$ cat src/rtl/tile_seq_pkg.sv
// tile_seq_pkg: constants shared by the tile ramp sequencer and its input
// conditioning sub-module.
//   state_t     : sequencer FSM states (IDLE / WAIT / FAULT)
//   SYNC_STAGES : depth of every asynchronous-input synchronizer
package tile_seq_pkg;

  typedef enum logic [1:0] {
    ST_IDLE  = 2'd0,
    ST_WAIT  = 2'd1,
    ST_FAULT = 2'd2
  } state_t;

  localparam int SYNC_STAGES = 2;

endpackage

$ cat src/rtl/sw_debounce.sv
// sw_debounce: one raw asynchronous switch -> synchronizer -> debounced level.
// The stable level only follows the synchronized input after it has differed
// from the current stable level for DEBOUNCE_CYCLES consecutive clocks.
// Ports:
//   i_clk    : system clock
//   i_rst_n  : asynchronous active-low reset
//   i_raw    : raw asynchronous switch input
//   o_stable : debounced, registered switch level
module sw_debounce
  import tile_seq_pkg::*;
#(
  parameter int DEBOUNCE_CYCLES = 1000000
) (
  input  logic i_clk,
  input  logic i_rst_n,
  input  logic i_raw,
  output logic o_stable
);

  localparam int CW = $clog2(DEBOUNCE_CYCLES);

  logic [SYNC_STAGES-1:0] r_sync;
  logic [CW-1:0]          r_cnt;
  logic                   r_stable;
  logic                   w_sync;
  logic                   w_diff;

  assign w_sync = r_sync[SYNC_STAGES-1];
  assign w_diff = (w_sync != r_stable);

  always_ff @(posedge i_clk or negedge i_rst_n) begin
    if (!i_rst_n) begin
      r_sync   <= '0;
      r_cnt    <= '0;
      r_stable <= 1'b0;
    end else begin
      r_sync <= {r_sync[SYNC_STAGES-2:0], i_raw};
      if (w_diff) begin
        // Accept on the cycle the counter would reach DEBOUNCE_CYCLES.
        if (r_cnt == CW'(DEBOUNCE_CYCLES - 1)) begin
          r_stable <= w_sync;
          r_cnt    <= '0;
        end else begin
          r_cnt <= r_cnt + CW'(1);
        end
      end else begin
        r_cnt <= '0;
      end
    end
  end

  assign o_stable = r_stable;

endmodule

$ cat src/rtl/tile_ramp_sequencer.sv
// tile_ramp_sequencer: conditions per-tile enable switches and drives the
// tile array enables. Turn-ons are staggered one tile per STAGGER_CYCLES,
// turn-offs are immediate, and a fault alarm forces all tiles off and
// latches until acknowledged.
// Ports:
//   clk           : system clock
//   rst_n         : asynchronous active-low reset
//   sw_req        : raw asynchronous per-tile enable switches
//   fault_in      : asynchronous active-high fault alarm
//   fault_clr     : synchronous single-cycle fault acknowledge
//   tile_en       : registered per-tile enables
//   busy          : a ramp is pending or in progress
//   fault_latched : registered, high while in FAULT
//   en_count      : popcount of tile_en
module tile_ramp_sequencer
  import tile_seq_pkg::*;
#(
  parameter int TILE_COUNT      = 4,
  parameter int DEBOUNCE_CYCLES = 1000000,
  parameter int STAGGER_CYCLES  = 2000000
) (
  input  logic                            clk,
  input  logic                            rst_n,
  input  logic [TILE_COUNT-1:0]           sw_req,
  input  logic                            fault_in,
  input  logic                            fault_clr,
  output logic [TILE_COUNT-1:0]           tile_en,
  output logic                            busy,
  output logic                            fault_latched,
  output logic [$clog2(TILE_COUNT+1)-1:0] en_count
);

  localparam int CNT_W = $clog2(TILE_COUNT + 1);
  localparam int TW    = $clog2(STAGGER_CYCLES);

  logic [TILE_COUNT-1:0]  w_target;
  logic [TILE_COUNT-1:0]  w_pend;
  logic [TILE_COUNT-1:0]  w_pick;
  logic [SYNC_STAGES-1:0] r_fault_sync;
  logic                   w_fault;

  state_t                 r_state;
  state_t                 w_state_nxt;
  logic [TILE_COUNT-1:0]  r_tile_en;
  logic [TILE_COUNT-1:0]  w_tile_nxt;
  logic [TW-1:0]          r_timer;
  logic [TW-1:0]          w_timer_nxt;
  logic                   r_fault_latched;
  logic                   w_fault_nxt;
  logic [CNT_W-1:0]       w_cnt;

  for (genvar g = 0; g < TILE_COUNT; g++) begin : g_sw
    sw_debounce #(
      .DEBOUNCE_CYCLES(DEBOUNCE_CYCLES)
    ) u_sw_debounce (
      .i_clk    (clk),
      .i_rst_n  (rst_n),
      .i_raw    (sw_req[g]),
      .o_stable (w_target[g])
    );
  end

  // Fault alarm is synchronized but deliberately not debounced.
  always_ff @(posedge clk or negedge rst_n) begin
    if (!rst_n) begin
      r_fault_sync <= '0;
    end else begin
      r_fault_sync <= {r_fault_sync[SYNC_STAGES-2:0], fault_in};
    end
  end

  assign w_fault = r_fault_sync[SYNC_STAGES-1];

  // Tiles wanted on but not yet on; isolate the lowest-index one.
  assign w_pend = w_target & ~r_tile_en;
  assign w_pick = w_pend & (~w_pend + TILE_COUNT'(1));

  always_ff @(posedge clk or negedge rst_n) begin
    if (!rst_n) begin
      r_state         <= ST_IDLE;
      r_tile_en       <= '0;
      r_timer         <= '0;
      r_fault_latched <= 1'b0;
    end else begin
      r_state         <= w_state_nxt;
      r_tile_en       <= w_tile_nxt;
      r_timer         <= w_timer_nxt;
      r_fault_latched <= w_fault_nxt;
    end
  end

  always_comb begin
    w_state_nxt = r_state;
    w_tile_nxt  = r_tile_en;
    w_timer_nxt = r_timer;
    w_fault_nxt = r_fault_latched;

    if (w_fault) begin
      // Fault overrides every other event in every state.
      w_state_nxt = ST_FAULT;
      w_tile_nxt  = '0;
      w_timer_nxt = '0;
      w_fault_nxt = 1'b1;
    end else begin
      unique case (r_state)
        ST_IDLE: begin
          w_tile_nxt = (r_tile_en & w_target) | w_pick;
          if (|w_pend) begin
            // Two cycles are spent in the IDLE->WAIT and WAIT->IDLE edges,
            // so rising edges land exactly STAGGER_CYCLES apart.
            w_state_nxt = ST_WAIT;
            w_timer_nxt = TW'(STAGGER_CYCLES - 2);
          end
        end
        ST_WAIT: begin
          w_tile_nxt = r_tile_en & w_target;
          if (r_timer == '0) begin
            w_state_nxt = ST_IDLE;
          end else begin
            w_timer_nxt = r_timer - TW'(1);
          end
        end
        ST_FAULT: begin
          w_tile_nxt = '0;
          if (fault_clr) begin
            w_state_nxt = ST_IDLE;
            w_fault_nxt = 1'b0;
          end
        end
        default: begin
          w_state_nxt = ST_IDLE;
          w_tile_nxt  = '0;
          w_timer_nxt = '0;
        end
      endcase
    end
  end

  always_comb begin
    w_cnt = '0;
    for (int unsigned i = 0; i < TILE_COUNT; i++) begin
      w_cnt = w_cnt + CNT_W'(r_tile_en[i]);
    end
  end

  assign tile_en       = r_tile_en;
  assign fault_latched = r_fault_latched;
  assign en_count      = w_cnt;
  assign busy          = (r_state == ST_WAIT) |
                         ((r_state != ST_FAULT) & (r_tile_en != w_target));

endmodule

$ cat config.mk
export PLATFORM = asap7
export DESIGN_NAME = tile_ramp_sequencer
export DESIGN_NICKNAME = d
export VERILOG_FILES = /design/src/rtl/tile_seq_pkg.sv /design/src/rtl/sw_debounce.sv /design/src/rtl/tile_ramp_sequencer.sv
export SDC_FILE = /design/constraint.sdc
export NUM_CORES = 1
export LEC_CHECK = 0
export ABC_AREA = 1
export BUFFER_PORTS_ARGS = -buffer_cell BUFx2_ASAP7_75t_R
export CAP_MARGIN = 10
export CORE_MARGIN = 2
export CORE_UTILIZATION = 45
export CORNER = TC
export CTS_CLUSTER_SIZE = 25
export DETAILED_ROUTE_END_ITERATION = 8
export PLACE_DENSITY_LB_ADDON = 0.25
export SYNTH_ARGS = -nofsm -noshare
export SYNTH_HDL_FRONTEND = slang
export SYNTH_SLANG_ARGS = --single-unit
$ cat constraint.sdc
# times in ps, capacitances in fF
create_clock -name clk -period 410 [get_ports clk]
set_input_delay 82 -clock clk [delete_from_list [all_inputs] [get_ports clk]]
set_output_delay 82 -clock clk [all_outputs]
set_load 10 [all_outputs]
==> impl_metrics.ini, run 1 <==
[floorplan]
die_area_um2 = 365
die_y_um = 19.1
io_pins = 17
die_w_um = 19.1
start_util_pct = 46.1
rows = 55
coreArea_um2 = 223

[sta]
setup_viol = 0
fmax_mhz = 2500
rsz0062_at_grt = yes
tightest_slew_ps = 220
relSlewSlack_pct = 31.3
hold_violations = 0
period_needed_ps = 401
setup_ws_ps = 9.39
min_period_over_period_pct = 97.7
fin_setup_tns_ps = 0
skew_ps = 11.2
finalMaxSlewViolations = 0

[run]
max-cap-violations = 0

[critical_path]
path_max_fanout = 3
crit_path_start_kind = flop
cp_data_required_time_ps = 328
end_kind = output pin
critPathKind = reg -> out
cp_data_arrival_time_ps = 319

[layout]
area_delta_synth_final_pct = 15.5
fillers = 1217
final_layout_size_suffix_gt1_share_pct = 17.8
final_nets = 931
fin_util_pct = 53.3
antennaDiodeCount = 0

[placement]
io_buffers = 16
dp_hpwl_um = 1200
post-place-ws_ps = 74.2
gp_congestion = 0.542

[clock_tree]
cts_num_sinks = 122
tritoncts = done
numCtsBuffers = 17
worstSkewPairLatency_ps = 88
htree_levels = 4
root_buffer = BUFx4
clk_pin_slew_ps = 16
clk_path_buf_depth = 2

[synthesis]
ys_seq_area_share_pct = 45.0
ys_types = 32
avgSynthCellArea_um2 = 0.135
ys_warn_count = 1
ys_seq_elements = 122
syn_inst = 760
syn_area_um2 = 103

[detailed_routing]
drcViolationCount = 0
wirelength_m2_um = 696
drtPass1Iterations = 2
dr_total_vias = 6557
route.m3.wl_um = 814
wl_per_cell_um = 1.57
routed_wl_um = 1650
detail_route.iter0.violations = 197
viasPerCell = 6.27
ant_nets = 0
m4_wirelength_um = 103

[grt]
grt_pass1_vias = 6085
grtUsageTotal_pct = 5.73
grt_overflow = 0
grt_pass1_wl_um = 2800
grt_max_degree = 61

[power]
totalPowerFinal_mw = 0.758
power_density_nw_per_um2 = 6390
peakVddDrop_mv = 2.42
leakagePower_nw = 82.4

[worst_hold_path]
hp-class = in -> reg

[outcome]
status = finished, final reports clean
==> power breakdown <==
part	internal [mW]	leakage, nW	switching, mW
Combinational	0.0428	56.9	0.0940
Sequential	0.223	18.0	0.0108
Clock	0.238	7.57	0.149
Total	0.505	82.4	0.254
==> logic make-up (layout without fill, tap and decap cells) <==
| group | count (synthesis) | in the layout | synth area share, % |
|---|---|---|---|
| DFF | 122 | 122 | 45.0 |
| adders and majority gates | 1 | 1 | 0.199 |
| xor gates and xnor gates | 13 | 13 | 2.03 |
| other | 1 | 122 | 0.0425 |
| AOI/OAI and AO/OA | 139 | 139 | 14.6 |
| and+or+nand+nor | 340 | 340 | 31.3 |
| buffers and inverters | 144 | 198 | 6.84 |
==> routing by layer <==
metal  vias up  track usage (%)  share of wire, %
M1        2635                -                 -
M2        3674             13.7                42
M3         221             11.2                49
M4          27             1.57               6.3
M5           0             1.59               1.8
M6           0                0                 0
M7           -                0                 0
==> worst max-delay path, cell delays in order (launching register included) <==
cell         delay (ps)
DFFASRHQNx1          65
INVx2                20
FAx1                 44
BUFx3                29
NOR2x2               11
XOR2x2               38
BUFx6f               22
==> registers in the layout, indices dropped and copies added, names as in the netlist <==
register and flops:
r_fault_sync 2, g_sw.u_sw_debounce.r_sync 8, r_state 2, g_sw.u_sw_debounce.r_cnt 80
fault_latched 1, r_timer 21, tile_en 4, g_sw.u_sw_debounce.o_stable 4
==> stage by stage <==
step	hold slack [ps]	cells	cell area [µm²]
after floorplan	46.6	881	108
after global placement	46.8	1001	112
after detailed placement	47.4	1001	112
after CTS	10.4	1040	118
after global routing	7.23	1045	119
final	11.1	1045	119
==> worst paths after layout <==
kind	startpoint	to	slack, ps	depth (start not counted)
setup / recovery	tile_en[0]$_DFF_PN0_	en_count[1]	9	6
hold / removal	sw_req[1]	g_sw[1].u_sw_debounce.r_sync[0]$_DFF_PN0_	11	2
setup reg to reg	r_timer[0]$_DFFE_PN0P_	r_timer[12]$_DFFE_PN0P_	70	10
hold reg to reg	g_sw[3].u_sw_debounce.r_sync[0]$_DFF_PN0_	g_sw[3].u_sw_debounce.r_sync[1]$_DFF_PN0_	46	1
max in group asynchronous	rst_n	r_timer[2]$_DFFE_PN0P_	281	2
min in group asynchronous	rst_n	g_sw[3].u_sw_debounce.r_cnt[14]$_DFF_PN0_	21	1
==> synthesized netlist by cell type <==
cell type / count / area, µm²
NOR3x1: 11 / 1.76
AO32x1: 2 / 0.233
TIEHIx1: 1 / 0.0437
OR2x2: 1 / 0.0875
NAND2x2: 11 / 1.60
OA211x2: 1 / 0.117
AND3x2: 1 / 0.102
INVx2: 2 / 0.117
BUFx2: 8 / 0.583
NOR2x2: 4 / 0.583
FAx1: 1 / 0.204
BUFx6f: 2 / 0.292
XOR2x2: 11 / 1.76
INVx1: 126 / 5.51
BUFx3: 5 / 0.437
NAND3x1: 5 / 0.802
OAI21x1: 38 / 4.43
AOI22x1: 3 / 0.437
NAND2x1: 110 / 9.62
XNOR2x2: 2 / 0.321
NOR2x1: 69 / 6.04
AND2x2: 30 / 2.62
INVx4: 1 / 0.0875
AND3x1: 61 / 5.34
DFFASRHQNx1: 122 / 46.2
AND4x1: 18 / 1.84
OR4x1: 7 / 0.714
AOI21x1: 36 / 4.20
AO21x1: 30 / 2.62
OR3x1: 11 / 0.962
AND5x1: 1 / 0.117
OA21x2: 29 / 2.96
==> cell usage in the layout (no fill, tap or decap), types with 15 or more instances in the layout <==
master and n:
TIEHIx1 122, NOR2x1 68, AND2x2 30, AND4x1 18, DFFASRHQNx1 122, AND3x1 61, BUFx10 19, BUFx3 15
OA21x2 29, INVx1 123, AO21x1 30, NAND2x1 110, BUFx2 18, OAI21x1 38, AOI21x1 36
==> repair_timing <==
item                                    CTS  global route
resized for setup                         4             9
hold buffers                              5             0
pin swaps                                 1             2
setup buffers                             2             5
hold endpoints to repair                  5             0
cloned                                    0             0
endpoints found under the setup margin    3             3
==> final cells by class <==
cell class,instances,area (µm²),area share (%)
Multi-Input combinational cell,493,49.5,41.7
Tap cell,110,3.21,2.70
Inverter,129,5.76,4.85
Clock buffer,25,4.65,3.92
Clock inverter,7,0.642,0.540
Sequential cell,122,46.2,39.0
Tie cell,122,5.34,4.50
Timing Repair Buffer,37,3.32,2.80
Note: power is estimated with default switching activity, not from simulation.
==> run 2, diff against run 1 <==
--- a/config.mk
+++ b/config.mk
@@ -5,11 +5,10 @@
 export SDC_FILE = /design/constraint.sdc
 export NUM_CORES = 1
 export LEC_CHECK = 0
-export ABC_AREA = 1
 export BUFFER_PORTS_ARGS = -buffer_cell BUFx2_ASAP7_75t_R
 export CAP_MARGIN = 10
 export CORE_MARGIN = 2
-export CORE_UTILIZATION = 45
+export CORE_UTILIZATION = 35
 export CORNER = TC
 export CTS_CLUSTER_SIZE = 25
 export DETAILED_ROUTE_END_ITERATION = 8
==> impl_metrics.ini, run 2 <==
[synthesis]
synthTopCellsByArea = DFFASRHQNx1 50%, AND3x1 6.1%, NAND2x1 5.6%
yosysMostFrequentCell = DFFASRHQNx1
syn_inst = 605
synth-async-reset-ratio_pct = 100
ys_types = 37
synthXorXnorAreaFrac_pct = 3.35
ys_dominant_reg_cell = DFFASRHQNx1
avgSynthCellArea_um2 = 0.152
synth_fa_ha_area_share_pct = 0.222
synth_common_cells = 122 x DFFASRHQNx1, 64 x AND3x1, 59 x NAND2x1
syn_area_um2 = 91.9
ys_seq_elements = 122
synth_comb_area_leader = simple AND/OR/NAND/NOR gates
ys_warn_count = 1
ys_seq_area_share_pct = 50.3
synth_top_area_share_pct = 50.3
synth-compound-area-share_pct = 11.8
yosysTopAreaCell = DFFASRHQNx1
yosys.area_share.simple_pct = 30.3

[critical_path]
rr_worst_depth = 5
path_depth = 6
crit_start = tile_en[1]$_DFF_PN0_
cp_data_arrival_time_ps = 315
critPathTopFamily = buffers and inverters
cp_slowest_stage_delay_ps = 65
path_max_fanout = 3
r2r_start = r_timer[0]$_DFFE_PN0P_
end_kind = output pin
crit_path_start_kind = flop
path_cells = INVx2, FAx1, BUFx3, OA21x2, NOR2x2, BUFx6f
critPathBufInv = 3
cpMaxStageDelayCell = DFFASRHQNx1
critPathKind = reg -> out
cp_data_required_time_ps = 328

[detailed_routing]
drtPass1Iterations = 5
viasPerCell = 6.92
wl_per_cell_um = 1.86
detail_route.iter0.violations = 128
dr_total_vias = 6212
ant_nets = 0
drcViolationCount = 0
routed_wl_um = 1670

[layout]
stdcell_count = 898
final_layout_size_suffix_gt1_share_pct = 21.8
top_register = g_sw.u_sw_debounce.r_cnt
largestRegisters = g_sw.u_sw_debounce.r_cnt x80, r_timer x21, g_sw.u_sw_debounce.r_sync x8
seqCellArea_um2 = 46.2
multi_input_area_um2 = 42.0
fillers = 1275
antennaDiodeCount = 0
largest_register_ffs = 80
area_delta_synth_final_pct = 17.3
final_area_um2 = 108
mostFrequentLayoutCells = 122 x DFFASRHQNx1, 122 x TIEHIx1, 64 x AND3x1
final_nets = 776
fin_util_pct = 41.9

[clock_tree]
worstSkewPairLatency_ps = 85
tritoncts = done
cts_num_sinks = 122
root_buffer = BUFx4
clk_pin_slew_ps = 15
htree_levels = 4
numCtsBuffers = 17
clk_path_buf_depth = 2

[power]
totalPowerFinal_mw = 0.708
power_density_nw_per_um2 = 6560
leakagePower_nw = 74.7
peakVddDrop_mv = 2.09

[placement]
place_area_um2 = 101
post-place-ws_ps = 48.5
gp_congestion = 0.554
dp_hpwl_um = 1130
io_buffers = 16
placedCellCount = 848

[sta]
period_needed_ps = 397
rsz0062_at_grt = yes
min_period_over_period_pct = 96.9
tightest_slew_ps = 208
skew_ps = 5.91
fin_setup_tns_ps = 0
fmax_mhz = 2520
setup_viol = 0
timing.hold.ws_ps = 15.7
setup_ws_ps = 12.9
finalMaxSlewViolations = 0
hold_violations = 0
relSlewSlack_pct = 34.9

[grt]
grt_pass1_vias = 5617
grt_overflow = 0
grtUsageTotal_pct = 4.96
grt_max_degree = 60
grt_pass1_wl_um = 2730

[floorplan]
die_y_um = 20.2
io_pins = 17
die_w_um = 20.2
rows = 59
die_area_um2 = 408
start_util_pct = 35.7
coreArea_um2 = 257

[worst_hold_path]
hp-class = in -> reg
hold_start = sw_req[3]
whs_path_depth = 2

[run]
max-cap-violations = 0

[outcome]
status = finished, final reports clean
## run 2: cell types whose count changed after synthesis, sizes merged, moves of 6 or more
| cell | previous run | this run |
|---|---|---|
| AO21 | 30 | 19 |
| AOI21 | 36 | 13 |
| AOI211 | 0 | 6 |
| BUF | 15 | 21 |
| INV | 129 | 47 |
| NAND2 | 121 | 59 |
| NOR2 | 73 | 26 |
| NOR3 | 11 | 2 |
| OA21 | 29 | 14 |
| OAI21 | 38 | 20 |
| OR2 | 1 | 18 |
| OR3 | 11 | 40 |
| OR4 | 7 | 22 |
| OR5 | 0 | 12 |
## run 2: path summary, 6_finish.rpt
path                                                                   to  slack [ps]
worst max-delay path                                          en_count[1]          13
worst min-delay path            g_sw[3].u_sw_debounce.r_sync[0]$_DFF_PN0_          16
worst max register to register                    r_timer[18]$_DFFE_PN0P_          48
worst min register to register  g_sw[1].u_sw_debounce.r_sync[1]$_DFF_PN0_          45
max in group asynchronous       g_sw[0].u_sw_debounce.r_cnt[16]$_DFF_PN0_         268
min in group asynchronous        g_sw[3].u_sw_debounce.r_cnt[2]$_DFF_PN0_          27
## run 2: area by class of cell
type,instances,share of cell area [%]
inverter,47,1.96
timing repair buffer,43,3.54
tap,118,3.19
multi-input combinational,414,38.9
clock buffer,19,3.47
tie,122,4.95
clock inverter,13,1.05
sequential,122,42.9
## run 2: what timing repair did
action / in CTS / in global routing
resized for setup: 4 / 7
hold buffers: 5 / 0
endpoints found under the setup margin: 4 / 4
pin swaps: 1 / 3
setup buffers: 5 / 8
endpoints found under the hold margin: 5 / 0
## run 2: power by group
| group | switching [mW] | internal (mW) |
|---|---|---|
| sequential | 0.0169 | 0.231 |
| clock | 0.160 | 0.204 |
| combinational | 0.0580 | 0.0381 |
| total | 0.235 | 0.473 |
## run 2: kinds of logic after synthesis
| kind of cell | after synthesis |
|---|---|
| buffers and inverters | 68 |
| and+or+nand+nor | 302 |
| DFF | 122 |
| other | 1 |
| AOI/OAI and AO/OA | 92 |
| adders and majority gates | 1 |
| xor gates and xnor gates | 19 |
## run 2: metal layers
layer	GRT usage, %	routed length (µm)	vias up
M5	1.12	21	0
M2	11.6	664	3571
M4	1.86	135	22
M6	0	0	0
M7	0	0	-
M1	-	-	2331
M3	9.67	846	288
==> run 3, diff against run 2 <==
==> constraint.sdc (replaced) <==
# times in ps, capacitances in fF
create_clock -name clk -period 410 [get_ports clk]
set_input_delay 102.5 -clock clk [delete_from_list [all_inputs] [get_ports clk]]
set_output_delay 102.5 -clock clk [all_outputs]
set_load 10 [all_outputs]
==> impl_metrics.ini, run 3 (synthesized netlist as in run 2, its figures left out) <==
[placement]
gp_congestion = 0.551
io_buffers = 16
dp_hpwl_um = 1170
placedCellCount = 850
post-place-ws_ps = 32.3

[layout]
final_layout_size_suffix_gt1_share_pct = 21.2
largestRegisters = g_sw.u_sw_debounce.r_cnt x80, r_timer x21, g_sw.u_sw_debounce.r_sync x8
fin_util_pct = 41.7
area_delta_synth_final_pct = 16.8
top_register = g_sw.u_sw_debounce.r_cnt
stdcell_count = 888
antennaDiodeCount = 0
largest_register_ffs = 80
mostFrequentLayoutCells = 122 x DFFASRHQNx1, 122 x TIEHIx1, 64 x AND3x1
final_nets = 771

[detailed_routing]
ant_nets = 0
dr_total_vias = 6112
detail_route.iter0.violations = 188
viasPerCell = 6.88
drtPass1Iterations = 4
drcViolationCount = 0
routed_wl_um = 1670
wl_per_cell_um = 1.88

[critical_path]
critPathKind = reg -> out
critPathBufInv = 4
critPathTopFamily = buffers and inverters
r2r_start = r_timer[1]$_DFFE_PN0P_
rr_worst_depth = 5
cp_data_required_time_ps = 308
reg2reg_slack_ps = 43
cpMaxStageDelayCell = DFFASRHQNx1
path_depth = 7
regToRegEndpoint = r_timer[18]$_DFFE_PN0P_
cp_slowest_stage_delay_ps = 67
path_max_fanout = 3
end_kind = output pin
cp_data_arrival_time_ps = 313
crit_start = tile_en[0]$_DFF_PN0_
crit_end = en_count[1]
path_cells = INVx3, FAx1, BUFx3, OR3x1, INVx2, NOR2x2, BUFx6f
crit_path_start_kind = flop

[floorplan]
rows = 59
start_util_pct = 35.7
coreArea_um2 = 257
die_area_um2 = 408
io_pins = 17
die_y_um = 20.2
die_w_um = 20.2

[power]
switching_share_pct = 29.5
peakVddDrop_mv = 2.75
leakagePower_nw = 74.5
switching_power_mw = 0.207
seq_power_share_pct = 35.4
comb_power_share_pct = 13.4
clockPowerShare_pct = 51.2
power_density_nw_per_um2 = 6540
p_int_mw = 0.495
totalPowerFinal_mw = 0.702

[grt]
grt_pass1_wl_um = 2780
grt_max_degree = 51
grt_pass1_vias = 5829
grtUsageTotal_pct = 5.05
grt_overflow = 0

[sta]
min_period_over_period_pct = 101
setup_viol = 3
setup_ws_ps = -5.57
tightest_slew_ps = 132
period_needed_ps = 416
fmax_mhz = 2410
finalMaxSlewViolations = 0
skew_ps = 5.28
rsz0062_at_grt = yes
hold_violations = 0
relSlewSlack_pct = 58.8

[clock_tree]
clk_path_buf_depth = 2
worstSkewPairLatency_ps = 82
tritoncts = done
htree_levels = 4
numCtsBuffers = 17
root_buffer = BUFx4
cts_num_sinks = 122
clk_pin_slew_ps = 14

[outcome]
status = complete, but fails checks
violations = negative setup slack

[worst_hold_path]
hp-class = in -> reg

[run]
max-cap-violations = 0
==> run 3: power by group through the flow <==
stage | Clock [mW] | Combinational, mW | Sequential, mW
final | 0.359 | 0.0941 | 0.249
after global routing | 0.376 | 0.0995 | 0.250
after CTS | 0.364 | 0.0938 | 0.249
after detailed placement | 0 | 0.0935 | 0.253
after global placement | 0 | 0.0925 | 0.253
after floorplan | 0 | 0.0782 | 0.250
==> run 3: through the flow <==
step	setup TNS, ps	cell area, µm²	hold WS (ps)
floorplan	0	97.3	46.6
detailed placement	0	101	48.3
global placement	0	101	48.9
CTS	-18.3	107	17.9
global route	-56.3	107	15.2
finish	-11.8	107	21.8
==> run 3: final cells by class <==
class	instances	area, µm²
clock buffers	26	4.62
clock inverters	1	0.0875
fillers	1261	150
inverters	47	2.17
multi-input cells	414	42.0
flip-flops and latches	122	46.2
well taps	118	3.44
tie cells	122	5.34
repair buffers	38	3.43
==> run 3: per-layer routing <==
metal | routed length [µm] | vias up | track usage [%]
M4 | 102 | 28 | 1.28
M2 | 660 | 3541 | 11.4
M5 | 29 | 0 | 1.38
M7 | 0 | - | 0
M6 | 0 | 0 | 0
M1 | - | 2316 | -
M3 | 876 | 227 | 10.5
==> run 3: worst min path at each step <==
stage                     depth (start not counted)  slack [ps]                                       from                                        end
final                                             1          22                                  sw_req[2]  g_sw[2].u_sw_debounce.r_sync[0]$_DFF_PN0_
after global routing                              1          15                                  sw_req[2]  g_sw[2].u_sw_debounce.r_sync[0]$_DFF_PN0_
after global placement                            1          49  g_sw[1].u_sw_debounce.r_sync[0]$_DFF_PN0_  g_sw[1].u_sw_debounce.r_sync[1]$_DFF_PN0_
after floorplan                                   1          47  g_sw[0].u_sw_debounce.r_sync[0]$_DFF_PN0_  g_sw[0].u_sw_debounce.r_sync[1]$_DFF_PN0_
after CTS                                         1          18                                  sw_req[3]  g_sw[3].u_sw_debounce.r_sync[0]$_DFF_PN0_
after detailed placement                          1          48  g_sw[1].u_sw_debounce.r_sync[0]$_DFF_PN0_  g_sw[1].u_sw_debounce.r_sync[1]$_DFF_PN0_
==> run 3: what timing repair did <==
action | in CTS | in global routing
hold buffers | 0 | 0
endpoints found under the setup margin | 4 | 4
pin swaps | 3 | 3
setup buffers | 6 | 5
gates resized for setup | 7 | 5
